[src/rtl/parking_gate_sequencer_pkg.sv]
// Shared definitions for the parking gate sequencer and the occupancy counter.
// The state codes and the inc/dec command encodings are common to both blocks.
package parking_gate_sequencer_pkg;

  localparam logic [3:0] ST_IDLE     = 4'd0;
  localparam logic [3:0] ST_EN1      = 4'd1;
  localparam logic [3:0] ST_EN2      = 4'd2;
  localparam logic [3:0] ST_EN3      = 4'd3;
  localparam logic [3:0] ST_EX1      = 4'd4;
  localparam logic [3:0] ST_EX2      = 4'd5;
  localparam logic [3:0] ST_EX3      = 4'd6;
  localparam logic [3:0] ST_ERR      = 4'd7;
  localparam logic [3:0] ST_WAIT_CLR = 4'd8;

  typedef enum logic [3:0] {
    IDLE     = ST_IDLE,
    EN1      = ST_EN1,
    EN2      = ST_EN2,
    EN3      = ST_EN3,
    EX1      = ST_EX1,
    EX2      = ST_EX2,
    EX3      = ST_EX3,
    ERR      = ST_ERR,
    WAIT_CLR = ST_WAIT_CLR
  } state_t;

  localparam logic [1:0] CMD_HOLD = 2'b00;
  localparam logic [1:0] CMD_INC  = 2'b10;
  localparam logic [1:0] CMD_DEC  = 2'b01;

  // States in which a stalled vehicle is timed out.
  function automatic logic is_tracking(state_t s);
    return !(s == IDLE || s == WAIT_CLR);
  endfunction

endpackage

[src/rtl/parking_gate_sequencer_if.sv]
// Sensor inputs, counter feedback and command/status outputs of the gate sequencer.
interface parking_gate_sequencer_if #(parameter int COUNT_W = 4);
  logic               sensor_a;
  logic               sensor_b;
  logic [COUNT_W-1:0] count;
  logic [1:0]         inc_dec;
  logic               lot_full;
  logic               busy;
  logic               seq_err;
  logic               reject;

  modport master (output sensor_a, sensor_b, count,
                  input  inc_dec, lot_full, busy, seq_err, reject);
  modport slave  (input  sensor_a, sensor_b, count,
                  output inc_dec, lot_full, busy, seq_err, reject);
endinterface

[src/rtl/parking_gate_sequencer_sensor_debounce.sv]
// Two-flop synchroniser followed by a stable-level debounce counter for one beam sensor.
module sensor_debounce #(
  parameter int DEB_CYCLES = 16
) (
  input  logic clk,
  input  logic reset,
  input  logic raw,
  output logic deb
);
  localparam int CW = (DEB_CYCLES > 1) ? $clog2(DEB_CYCLES) : 1;

  logic          meta, sync;
  logic [CW-1:0] cnt;

  always_ff @(posedge clk or negedge reset) begin
    if (!reset) begin
      meta <= 1'b0;
      sync <= 1'b0;
      deb  <= 1'b0;
      cnt  <= '0;
    end else begin
      meta <= raw;
      sync <= meta;
      if (sync == deb) begin
        cnt <= '0;
      end else if (cnt == CW'(DEB_CYCLES-1)) begin
        deb <= sync;
        cnt <= '0;
      end else begin
        cnt <= cnt + CW'(1);
      end
    end
  end
endmodule

[src/rtl/parking_gate_sequencer.sv]
// Decodes the blocking order of the outer (A) and inner (B) beams into enter/exit
// commands for the occupancy counter, with full/empty rejection and stall timeout.
module parking_gate_sequencer
  import parking_gate_sequencer_pkg::*;
#(
  parameter int DEB_CYCLES = 16,
  parameter int TIMEOUT    = 1000000,
  parameter int COUNT_W    = 4,
  parameter int MAX_COUNT  = 15
) (
  input  logic                    clk,
  input  logic                    reset,
  parking_gate_sequencer_if.slave bus
);
  localparam int TW = (TIMEOUT > 1) ? $clog2(TIMEOUT) : 1;

  logic [1:0]    raw, ab;
  state_t        state_q, state_d;
  logic [TW-1:0] tmo_q;
  logic [1:0]    cmd_d;
  logic          rej_d, full_now, empty_now, tmo_hit;

  assign raw = {bus.sensor_a, bus.sensor_b};

  // ab[1] is the outer beam, ab[0] the inner beam.
  sensor_debounce #(.DEB_CYCLES(DEB_CYCLES)) u_deb [1:0] (
    .clk   (clk),
    .reset (reset),
    .raw   (raw),
    .deb   (ab)
  );

  assign full_now  = (bus.count == COUNT_W'(MAX_COUNT));
  assign empty_now = (bus.count == '0);
  assign tmo_hit   = is_tracking(state_q) && (tmo_q == TW'(TIMEOUT-1));

  always_comb begin
    state_d = state_q;
    cmd_d   = CMD_HOLD;
    rej_d   = 1'b0;
    case (state_q)
      IDLE: case (ab)
        2'b10:   state_d = EN1;
        2'b01:   state_d = EX1;
        2'b00:   state_d = IDLE;
        default: state_d = ERR;
      endcase
      EN1: case (ab)
        2'b11:   state_d = EN2;
        2'b00:   state_d = IDLE;
        2'b10:   state_d = EN1;
        default: state_d = ERR;
      endcase
      EN2: case (ab)
        2'b01:   state_d = EN3;
        2'b10:   state_d = EN1;
        2'b11:   state_d = EN2;
        default: state_d = ERR;
      endcase
      EN3: case (ab)
        2'b00: begin
          state_d = IDLE;
          if (full_now) rej_d = 1'b1;
          else          cmd_d = CMD_INC;
        end
        2'b11:   state_d = EN2;
        2'b01:   state_d = EN3;
        default: state_d = ERR;
      endcase
      EX1: case (ab)
        2'b11:   state_d = EX2;
        2'b00:   state_d = IDLE;
        2'b01:   state_d = EX1;
        default: state_d = ERR;
      endcase
      EX2: case (ab)
        2'b10:   state_d = EX3;
        2'b01:   state_d = EX1;
        2'b11:   state_d = EX2;
        default: state_d = ERR;
      endcase
      EX3: case (ab)
        2'b00: begin
          state_d = IDLE;
          if (empty_now) rej_d = 1'b1;
          else           cmd_d = CMD_DEC;
        end
        2'b11:   state_d = EX2;
        2'b10:   state_d = EX3;
        default: state_d = ERR;
      endcase
      ERR:      state_d = WAIT_CLR;
      WAIT_CLR: if (ab == 2'b00) state_d = IDLE;
      default:  state_d = IDLE;
    endcase
    // A stall overrides whatever the sensors say this cycle.
    if (tmo_hit) begin
      state_d = ERR;
      cmd_d   = CMD_HOLD;
      rej_d   = 1'b0;
    end
  end

  always_ff @(posedge clk or negedge reset) begin
    if (!reset) begin
      state_q <= IDLE;
      tmo_q   <= '0;
    end else begin
      state_q <= state_d;
      if (state_d != state_q || !is_tracking(state_q)) tmo_q <= '0;
      else                                           tmo_q <= tmo_q + TW'(1);
    end
  end

  always_ff @(posedge clk or negedge reset) begin
    if (!reset) begin
      bus.inc_dec  <= CMD_HOLD;
      bus.reject   <= 1'b0;
      bus.seq_err  <= 1'b0;
      bus.busy     <= 1'b0;
      bus.lot_full <= 1'b0;
    end else begin
      bus.inc_dec  <= cmd_d;
      bus.reject   <= rej_d;
      bus.seq_err  <= (state_d == ERR);
      bus.busy     <= (state_d != IDLE);
      bus.lot_full <= full_now;
    end
  end
endmodule

[src/flat_wrapper.sv]
// flat-port wrapper written by rule: the top's interface ports become plain ports
module parking_gate_sequencer_flat import parking_gate_sequencer_pkg::*;
#(
  parameter int DEB_CYCLES = 16,
  parameter int TIMEOUT    = 1000000,
  parameter int COUNT_W    = 4,
  parameter int MAX_COUNT  = 15
)
  (clk, reset, bus_sensor_a, bus_sensor_b, bus_count, bus_inc_dec, bus_lot_full, bus_busy, bus_seq_err, bus_reject);
  parking_gate_sequencer_if #(.COUNT_W(COUNT_W)) bus_i ();
  input  logic clk;
  input  logic reset;
  input wire logic [$bits(bus_i.sensor_a)-1:0] bus_sensor_a;
  input wire logic [$bits(bus_i.sensor_b)-1:0] bus_sensor_b;
  input wire logic [$bits(bus_i.count)-1:0] bus_count;
  output wire logic [$bits(bus_i.inc_dec)-1:0] bus_inc_dec;
  output wire logic [$bits(bus_i.lot_full)-1:0] bus_lot_full;
  output wire logic [$bits(bus_i.busy)-1:0] bus_busy;
  output wire logic [$bits(bus_i.seq_err)-1:0] bus_seq_err;
  output wire logic [$bits(bus_i.reject)-1:0] bus_reject;
  assign bus_i.sensor_a = bus_sensor_a;
  assign bus_i.sensor_b = bus_sensor_b;
  assign bus_i.count = bus_count;
  assign bus_inc_dec = bus_i.inc_dec;
  assign bus_lot_full = bus_i.lot_full;
  assign bus_busy = bus_i.busy;
  assign bus_seq_err = bus_i.seq_err;
  assign bus_reject = bus_i.reject;
  parking_gate_sequencer #(.DEB_CYCLES(DEB_CYCLES), .TIMEOUT(TIMEOUT), .COUNT_W(COUNT_W), .MAX_COUNT(MAX_COUNT)) u_core (.clk(clk), .reset(reset), .bus(bus_i));
endmodule
[config.mk]
export PLATFORM = ihp-sg13g2
export DESIGN_NAME = parking_gate_sequencer_flat
export DESIGN_NICKNAME = d
export VERILOG_FILES = /design/src/rtl/parking_gate_sequencer_pkg.sv /design/src/rtl/parking_gate_sequencer_if.sv /design/src/rtl/parking_gate_sequencer_sensor_debounce.sv /design/src/rtl/parking_gate_sequencer.sv /design/src/flat_wrapper.sv
export SDC_FILE = /design/constraint.sdc
export NUM_CORES = 1
export LEC_CHECK = 0
export BUFFER_PORTS_ARGS = -buffer_cell sg13g2_buf_4
export CAP_MARGIN = 20
export CORE_MARGIN = 22
export CORE_UTILIZATION = 55
export CTS_CLUSTER_SIZE = 5
export DETAILED_ROUTE_END_ITERATION = 16
export PLACE_DENSITY = 0.76
export SYNTH_ARGS = -nofsm -noshare
export SYNTH_HDL_FRONTEND = slang
export SYNTH_SLANG_ARGS = --single-unit
[constraint.sdc]
create_clock -name clk -period 1.7 [get_ports clk]
set_input_delay 0.34 -clock clk [delete_from_list [all_inputs] [get_ports clk]]
set_output_delay 0.34 -clock clk [all_outputs]
set_load 0.05 [all_outputs]
==> results.toml, run 1 <==
[route]
route.detailed.drc = 0
vias_per_cell = 6.32
wire_per_inst_microns = 21.9
dr_wl_metal3_mm = 2.47
drtIter0Drc = 107
firstDrtPassIters = 4
final_antenna_net_count = 0
wl_mm = 6.14
wl_metal2_mm = 3.49
metal4WireLength_microns = 179
vias = 1776

[setup_path]
worst-path-max-fanout = 8
critPathLaunchType = "flip-flop"
required_ns = 1.79
path_class = "flip-flop to flip-flop"
arrival_ns = 1.65
end_kind = "flip-flop"

[yosys]
yosys_most_used_dff = "dfrbpq_1"
syn_avg_cell_area_sq_um = 17.6
synth_area_sq_um = 4150
synth_nets = 244
ys_types = 29
ys_warn_count = 1
ys_seq_elements = 44
synthCells = 236
synth.yosys.seq_area_share_pct = 51.9

[placed_design]
placed_area_sq_um = 4470
portBuffers = 13
post-dp-hpwl_mm = 4.63
gp_congestion = 0.481

[grt]
grt_pass1_wl_mm = 10.4
antenna_found_initial = 0
grt_use_metal2_pct = 14.2
busiest_layer = "Metal2"
grt_start_max_net_pins = 9
use_metal3_pct = 7.57
grt_usage_pct = 5.24
grt_pass1_vias = 1772
grtUsagemetal4_pct = 0
grt_overflow = 0

[sta]
drv_fanout = 0
hold_viol = 0
finalMaxSlewViolations = 0
clock_skew_ns = 0.00600
max_freq_mhz = 642
relSlewSlack_pct = 87.4
min_period_ns = 1.56
post-route-period-util_pct = 91.7
worst_pin_slew_ns = 0.315
fin_setup_tns_ns = 0
setup_viol = 0
rsz0062_at_grt = "false"

[status]
outcome = "finished clean"

[floorplanning]
top_level_ports = 14
design.core.area_sq_um = 7190
row_count = 22
fp.dieH_microns = 131
dieArea_sq_um = 17100
die_x_microns = 131
n_tap_cell = 0
initial_core_util_pct = 57.8

[cts]
cts_tree = "done"
clock_path_buffers = 2
cts_sinks = 44
h-tree-depth = 3
root_buffer = "buf_4"
cts_buffers = 9
insertion_delay_ns = 0.22
cts_hold_buffers = 0
path_clk_slew_ns = 0.04

[finish]
area_growth_pct = 11.5
n_fill_cell = 354
drive_gt1_share_pct = 11.7
nets = 287
fin_area_sq_um = 4630
antenna_cells = 0

[run]
max_cap_viol_count = 0

[power_and_ir_drop]
peakVddDrop_mv = 2.55
leakage_uw = 0.182
power_density_nw_per_um2 = 406

[hold_path]
hold_path.class = "flip-flop to flip-flop"
-- critical path: stages, from the launching register on --
cell      delay [ns]
dfrbpq_1        0.27
buf_1           0.17
buf_1           0.16
a221oi_1        0.11
o21ai_1         0.14
nand3_1         0.28
buf_2           0.19
nor3_1          0.10
-- report_power, final --
part | switching, uW | internal, uW
clock | 214 | 201
sequential | 9.03 | 1410
combinational | 23.9 | 19.3
total | 247 | 1630
-- routing by layer --
metal,vias up,part of all wire [%]
Metal1,951,-
Metal2,788,57
Metal3,37,40
Metal4,0,2.9
Metal5,-,0
-- placed cells by master (no fill, tap or decap) --
master    count
dfrbpq_1     44
buf_1        27
buf_4        23
nor3_1       22
nor2_1       19
xor2_1       17
nand2_1      14
xnor2_1      11
nand3_1      10
inv_1        10
or2_1         9
nand2b_1      8
nand4_1       7
a21oi_1       7
a22oi_1       6
o21ai_1       6
and2_1        5
nor4_1        5
nor2b_1       4
mux2_1        4
a221oi_1      4
nor3_2        3
nor4_2        3
nand3b_1      3
buf_2         3
or4_1         2
a21o_1        2
and4_1        2
or2_2         1
-- metrics by stage --
step	total power (uW)	util (%)	setup slack (ns)	hold slack, ns	instances
after detailed placement	1480	62.2	0.168	0.186	268
final	1880	64.4	0.142	0.195	281
after global routing	1940	64.4	0.00649	0.166	281
after global placement	1480	62.2	0.167	0.185	268
after floorplan	1450	-	0.504	0.184	236
after CTS	1890	64.3	0.143	0.186	281
-- flip-flops by register name (all words and copies together), names as in the netlist --
name and count:
u_core.bus.busy 1, u_core.bus.inc_dec 2, u_core.bus.lot_full 1, u_core.bus.reject 1, u_core.bus.seq_err 1, u_core.state_q 4, u_core.tmo_q 20, u_core.u_deb.cnt 8
u_core.u_deb.deb 2, u_core.u_deb.meta 2, u_core.u_deb.sync 2
-- area by class of cell --
type / instances / area (sq um) / area share, %
Clock buffer: 9 / 131 / 2.82
Inverter: 6 / 32.7 / 0.705
Timing Repair Buffer: 44 / 426 / 9.21
Clock inverter: 4 / 21.8 / 0.470
Sequential cell: 44 / 2160 / 46.6
Multi-Input combinational cell: 174 / 1860 / 40.2
-- cells by family after synthesis --
group / count (synthesis) / share of synthesized area, %
DFF: 44 / 51.9
buffers and inverters: 18 / 3.50
muxes: 4 / 1.75
and+or+nand+nor: 117 / 26.7
AOI/OAI and AO/OA: 25 / 6.42
xor gates and xnor gates: 28 / 9.79
-- synth_stat cells, types with 7 or more instances --
cell type	n	area [sq um]
nand2b_1	8	72.6
nor3_1	22	200
nor2_1	19	138
dfrbpq_1	44	2160
nand4_1	7	76.2
xnor2_1	11	160
nand3_1	10	90.7
nand2_1	14	102
buf_1	7	50.8
a21oi_1	7	63.5
xor2_1	17	247
or2_1	9	81.6
-- final timing paths --
kind,startpoint,to,slack [ns],cells after the start
setup / recovery,u_core.state_q[0]$_DFF_PN0_,u_core.tmo_q[2]$_DFF_PN0_,0.14,7
hold / removal,u_core.u_deb[0].meta$_DFF_PN0_,u_core.u_deb[0].sync$_DFF_PN0_,0.20,0
setup reg to reg,u_core.state_q[0]$_DFF_PN0_,u_core.tmo_q[2]$_DFF_PN0_,0.14,7
hold reg to reg,u_core.u_deb[0].meta$_DFF_PN0_,u_core.u_deb[0].sync$_DFF_PN0_,0.20,0
max in group asynchronous,reset,u_core.u_deb[0].deb$_DFFE_PN0P_,0.94,3
min in group asynchronous,reset,u_core.tmo_q[16]$_DFF_PN0_,0.33,1
-- what timing repair did --
action	CTS	global route
gates resized for setup	0	1
setup buffers	0	0
endpoints found under the setup margin	0	1
No activity file was read; power rests on OpenSTA's default activity.
==> run 2: changes to the inputs <==
Settings changed: CELL_PAD_IN_SITES_DETAIL_PLACEMENT from default to 0, CELL_PAD_IN_SITES_GLOBAL_PLACEMENT from default to 2, CORE_UTILIZATION 55 to 45, PLACE_DENSITY 0.76 to default, PLACE_DENSITY_LB_ADDON from default to 0.1.
==> results.toml, run 2 (synthesis gave the netlist of run 1 again) <==
[status]
outcome = "finished clean"

[cts]
cts_buffers = 9
insertion_delay_ns = 0.23
cts_sinks = 44
cts_hold_buffers = 0
root_buffer = "buf_4"
cts_tree = "done"
h-tree-depth = 3
clock_path_buffers = 2
path_clk_slew_ns = 0.05
postCtsSetupBuffers = 0

[grt]
antenna_found_initial = 0
grt_start_max_net_pins = 9
grt_usage_pct = 4.99
grt_overflow = 0
grt_pass1_vias = 1877
grt_pass1_wl_mm = 10.9

[finish]
antenna_cells = 0
final_common_cell = "dfrbpq_1"
fin_area_sq_um = 4590
nets = 282
utilization_pct = 50.9
largest_register = "u_core.tmo_q"
mostFrequentLayoutCells = "dfrbpq_1 (44), buf_1 (24), buf_4 (23)"
drive_gt1_share_pct = 11.2
area_growth_pct = 10.5
largest_reg_flops = 20
top_regs = "u_core.tmo_q (20), u_core.u_deb.cnt (8), u_core.state_q (4)"

[route]
metal4WireLength_microns = 255
final_antenna_net_count = 0
drtIter0Drc = 86
dr_wl_metal3_mm = 3.01
wl_mm = 6.60
vias_per_cell = 6.52
firstDrtPassIters = 4
wire_per_inst_microns = 23.9
wl_metal2_mm = 3.34
vias = 1800
top_layer_used = "Metal4"
route.detailed.drc = 0

[sta]
relSlewSlack_pct = 86.7
holdWs_ns = 0.192
hold_viol = 0
worst_pin_slew_ns = 0.333
min_period_ns = 1.52
post-route-period-util_pct = 89.3
drv_fanout = 0
max_freq_mhz = 659
setup_viol = 0
finalMaxSlewViolations = 0
fin_setup_tns_ns = 0
clock_skew_ns = 0.00408
rsz0062_at_grt = "false"

[placed_design]
placed_area_sq_um = 4430
gp_congestion = 0.545
portBuffers = 13
post-dp-hpwl_mm = 5.01

[power_and_ir_drop]
peakVddDrop_mv = 2.97
p_comb_share_pct = 2.3
clockPowerShare_pct = 23.1
p_int_uw = 1630
power_density_nw_per_um2 = 414
power_frac_seq_pct = 74.7
p_sw_share_pct = 14.2
p_switching_uw = 270
leakage_uw = 0.296

[floorplanning]
design.core.area_sq_um = 9030
n_tap_cell = 0
fp.dieH_microns = 140
initial_core_util_pct = 46.0
row_count = 25
top_level_ports = 14
dieArea_sq_um = 19600
die_x_microns = 140

[setup_path]
cpMostUsedCell = "buf_1"
end_kind = "flip-flop"
critical-path-max-stage-delay_ns = 0.27
path_class = "flip-flop to flip-flop"
worst-path-max-fanout = 8
arrival_ns = 1.62
crit_chain = "buf_1 -> nor3_2 -> buf_1 -> nor3_1 -> nand4_1 -> nand3_1 -> buf_1 -> nor3_1"
required_ns = 1.80
worst_path_max_delay_cell = "nand3_1"
critPathLaunchType = "flip-flop"

[run]
max_cap_viol_count = 0

[hold_path]
hold_path.class = "input pin to flip-flop"
-- run 2: final timing paths --
| check | from | to | slack [ns] | cells past startpoint |
|---|---|---|---|---|
| setup / recovery | u_core.state_q[0]$_DFF_PN0_ | u_core.tmo_q[11]$_DFF_PN0_ | 0.18 | 8 |
| hold / removal | bus_sensor_b | u_core.u_deb[0].meta$_DFF_PN0_ | 0.19 | 1 |
| setup reg to reg | u_core.state_q[0]$_DFF_PN0_ | u_core.tmo_q[11]$_DFF_PN0_ | 0.18 | 8 |
| hold reg to reg | u_core.u_deb[0].meta$_DFF_PN0_ | u_core.u_deb[0].sync$_DFF_PN0_ | 0.20 | 0 |
| max in group asynchronous | reset | u_core.u_deb[0].cnt[2]$_DFF_PN0_ | 0.94 | 3 |
| min in group asynchronous | reset | u_core.state_q[3]$_DFF_PN0_ | 0.31 | 1 |
-- run 2: final cells by class --
type,instances,area (sq um)
Fill cell,525,4440
Clock inverter,4,21.8
Inverter,6,32.7
Clock buffer,9,131
Timing Repair Buffer,39,386
Sequential cell,44,2160
Multi-Input combinational cell,174,1860
-- run 2: critical path: cells and delay by family (launching register included) --
| family | cells | cell delay [ns] |
|---|---|---|
| buffers and inverters | 3 | 0.51 |
| flip-flops | 1 | 0.24 |
| AND/OR/NAND/NOR | 5 | 0.63 |
-- run 2: power groups by stage --
stage	logic (uW)	clock network, uW	registers, uW
after global placement	42.1	0	1440
final	42.9	439	1420
after CTS	44.1	451	1420
after global routing	48.0	493	1420
after detailed placement	43.5	0	1440
after floorplan	13.6	0	1440
-- run 2: timing repair --
action,in CTS,in global routing
hold endpoints to repair,0,0
setup endpoints to repair,0,15
gates resized for setup,0,1
-- run 2: per-stage QoR --
stage                     instances  setup WS [ns]  total power [uW]
final                           276          0.182              1900
after global routing            276         0.0571              1960
after CTS                       276         0.0799              1910
after detailed placement        263         0.0938              1480
after global placement          263         0.0951              1480
after floorplan                 236          0.504              1450
-- run 2: per-layer routing --
layer   GRT usage, %  vias up
Metal5             0        -
Metal4         0.217        0
Metal3          7.88       35
Metal2          12.4      821
Metal1             -      944
==> run 3: changes to the inputs <==
Settings changed: CORE_MARGIN 22 to default, CTS_BUF_LIST from default to sg13g2_buf_16.
==> results.toml, run 3 (synthesis gave the netlist of run 1 again) <==
[power_and_ir_drop]
clockPowerShare_pct = 42.6
p_sw_share_pct = 13.6
p_switching_uw = 349
p_comb_share_pct = 1.7
peakVddDrop_mv = 8.03
power_frac_seq_pct = 55.7
power_density_nw_per_um2 = 515
p_int_uw = 2210
leakage_uw = 0.282

[floorplanning]
n_tap_cell = 0
top_level_ports = 14
fp.dieH_microns = 131
die_x_microns = 131
row_count = 25
design.core.area_sq_um = 9030
initial_core_util_pct = 46.0
dieArea_sq_um = 17200

[setup_path]
worst_path_max_delay_cell = "nand3_1"
worst-path-max-fanout = 7
ff2ff_path_depth = 7
critPathLaunchType = "flip-flop"
crit_chain = "buf_2 -> buf_1 -> a221oi_1 -> o21ai_1 -> nand3_1 -> buf_1 -> nor3_1"
arrival_ns = 1.55
r2r-start = "u_core.state_q[0]$_DFF_PN0_"
critical-path-max-stage-delay_ns = 0.30
path_depth = 7
worst-path-buf-inv = 3
required_ns = 1.72
reg2reg_setup_slack_ns = 0.17
reg2reg_to = "u_core.tmo_q[12]$_DFF_PN0_"
cpMostUsedCell = "buf_1"
path_class = "flip-flop to flip-flop"
cp_top_family = "buffers and inverters"
end_kind = "flip-flop"

[sta]
setup_viol = 0
holdWs_ns = 0.190
clock_skew_ns = 0.00244
drv_fanout = 0
relSlewSlack_pct = 83.4
finalMaxSlewViolations = 0
hold_viol = 0
min_period_ns = 1.53
post-route-period-util_pct = 90.0
worst_pin_slew_ns = 0.416
max_freq_mhz = 654
rsz0062_at_grt = "false"

[finish]
largest_reg_flops = 20
top_regs = "u_core.tmo_q (20), u_core.u_deb.cnt (8), u_core.state_q (4)"
final_common_cell = "dfrbpq_1"
mostFrequentLayoutCells = "dfrbpq_1 (44), buf_1 (36), nor3_1 (22)"
drive_gt1_share_pct = 11.4
antenna_cells = 0
nets = 296
largest_register = "u_core.tmo_q"
utilization_pct = 55.1
area_growth_pct = 19.7

[cts]
cts_sinks = 44
root_buffer = "buf_16"
insertion_delay_ns = 0.16
clock_path_buffers = 2
cts_buffers = 9
h-tree-depth = 3
cts_tree = "done"
path_clk_slew_ns = 0.02

[route]
wl_mm = 6.60
route.detailed.drc = 0
drtIter0Drc = 129
vias = 1817
wire_per_inst_microns = 22.8
firstDrtPassIters = 4
vias_per_cell = 6.27
final_antenna_net_count = 0

[hold_path]
min_delay_path_depth = 0
hp-start = "u_core.u_deb[0].meta$_DFF_PN0_"
min_to = "u_core.u_deb[0].sync$_DFF_PN0_"
hold_path.class = "flip-flop to flip-flop"

[grt]
grt_pass1_vias = 1850
grt_start_max_net_pins = 9
antenna_found_initial = 0
grt_usage_pct = 5.68
grt_pass1_wl_mm = 11.0
grt_overflow = 0

[status]
outcome = "finished clean"

[placed_design]
gp_congestion = 0.529
post-dp-hpwl_mm = 4.95
portBuffers = 13

[run]
max_cap_viol_count = 0
==> run 3: changes by cell type in the layout (fill, tap and decap cells not counted) <==
cell,before,now
buf_1,24,36
buf_4,23,14
buf_2,1,3
buf_16,0,9
==> run 3: how the worst max path moves through the flow <==
stage                                           start                         end  slack (ns)
final                     u_core.state_q[0]$_DFF_PN0_  u_core.tmo_q[12]$_DFF_PN0_        0.17
after global routing      u_core.state_q[0]$_DFF_PN0_   u_core.tmo_q[5]$_DFF_PN0_        0.05
after CTS                   u_core.tmo_q[0]$_DFF_PN0_  u_core.tmo_q[12]$_DFF_PN0_        0.13
after detailed placement  u_core.state_q[0]$_DFF_PN0_  u_core.tmo_q[12]$_DFF_PN0_       -0.03
after global placement    u_core.state_q[2]$_DFF_PN0_   u_core.tmo_q[3]$_DFF_PN0_        0.03
after floorplan             u_core.tmo_q[1]$_DFF_PN0_  u_core.tmo_q[15]$_DFF_PN0_        0.50
==> run 3: stage by stage <==
stage          area, sq um  cells  setup slack [ns]  total power, uW  TNS [ns]
5_1_grt               4970    290            0.0490             2630         0
3_5_place_dp          4500    274           -0.0333             1480    -0.378
6_report              4970    290             0.170             2560         0
2_1_floorplan         4150    236             0.504             1450         0
3_3_place_gp          4500    274            0.0300             1480         0
4_1_cts               4940    287             0.134             2590         0
==> run 3: what timing repair did <==
item	4_1_cts	5_1_grt
hold endpoints to repair	0	0
endpoints found under the setup margin	14	14
hold buffers	0	0
gates resized for setup	1	0
setup buffers	0	3
==> run 3: final cells by class <==
class / count / area (sq um)
clock inverters: 4 / 21.8
flip-flops and latches: 44 / 2160
repair buffers: 53 / 492
fillers: 497 / 4050
clock buffers: 9 / 408
multi-input cells: 174 / 1860
inverters: 6 / 32.7
==> run 3: per-layer routing <==
| layer | routed length, microns | part of all wire (%) | up-vias | GRT usage [%] |
|---|---|---|---|---|
| Metal5 | 0 | 0 | - | 0 |
| Metal4 | 122 | 1.8 | 0 | 0 |
| Metal3 | 2900 | 44 | 31 | 8.77 |
| Metal2 | 3580 | 54 | 815 | 14.7 |
| Metal1 | - | - | 971 | - |
==> run 3: power groups by stage <==
stage               Clock, uW  Sequential, uW  Combinational, uW
detailed placement          0            1440               44.3
global route             1160            1430               49.2
CTS                      1110            1430               44.9
floorplan                   0            1440               13.6
global placement            0            1440               42.5
finish                   1090            1430               43.8
==> run 3: worst register-to-register path, delay by kind of cell, from the launching register on <==
family | cells | stage delay [ns]
flops | 1 | 0.24
simple gates | 2 | 0.43
compound gates | 2 | 0.24
buf+inv | 3 | 0.48
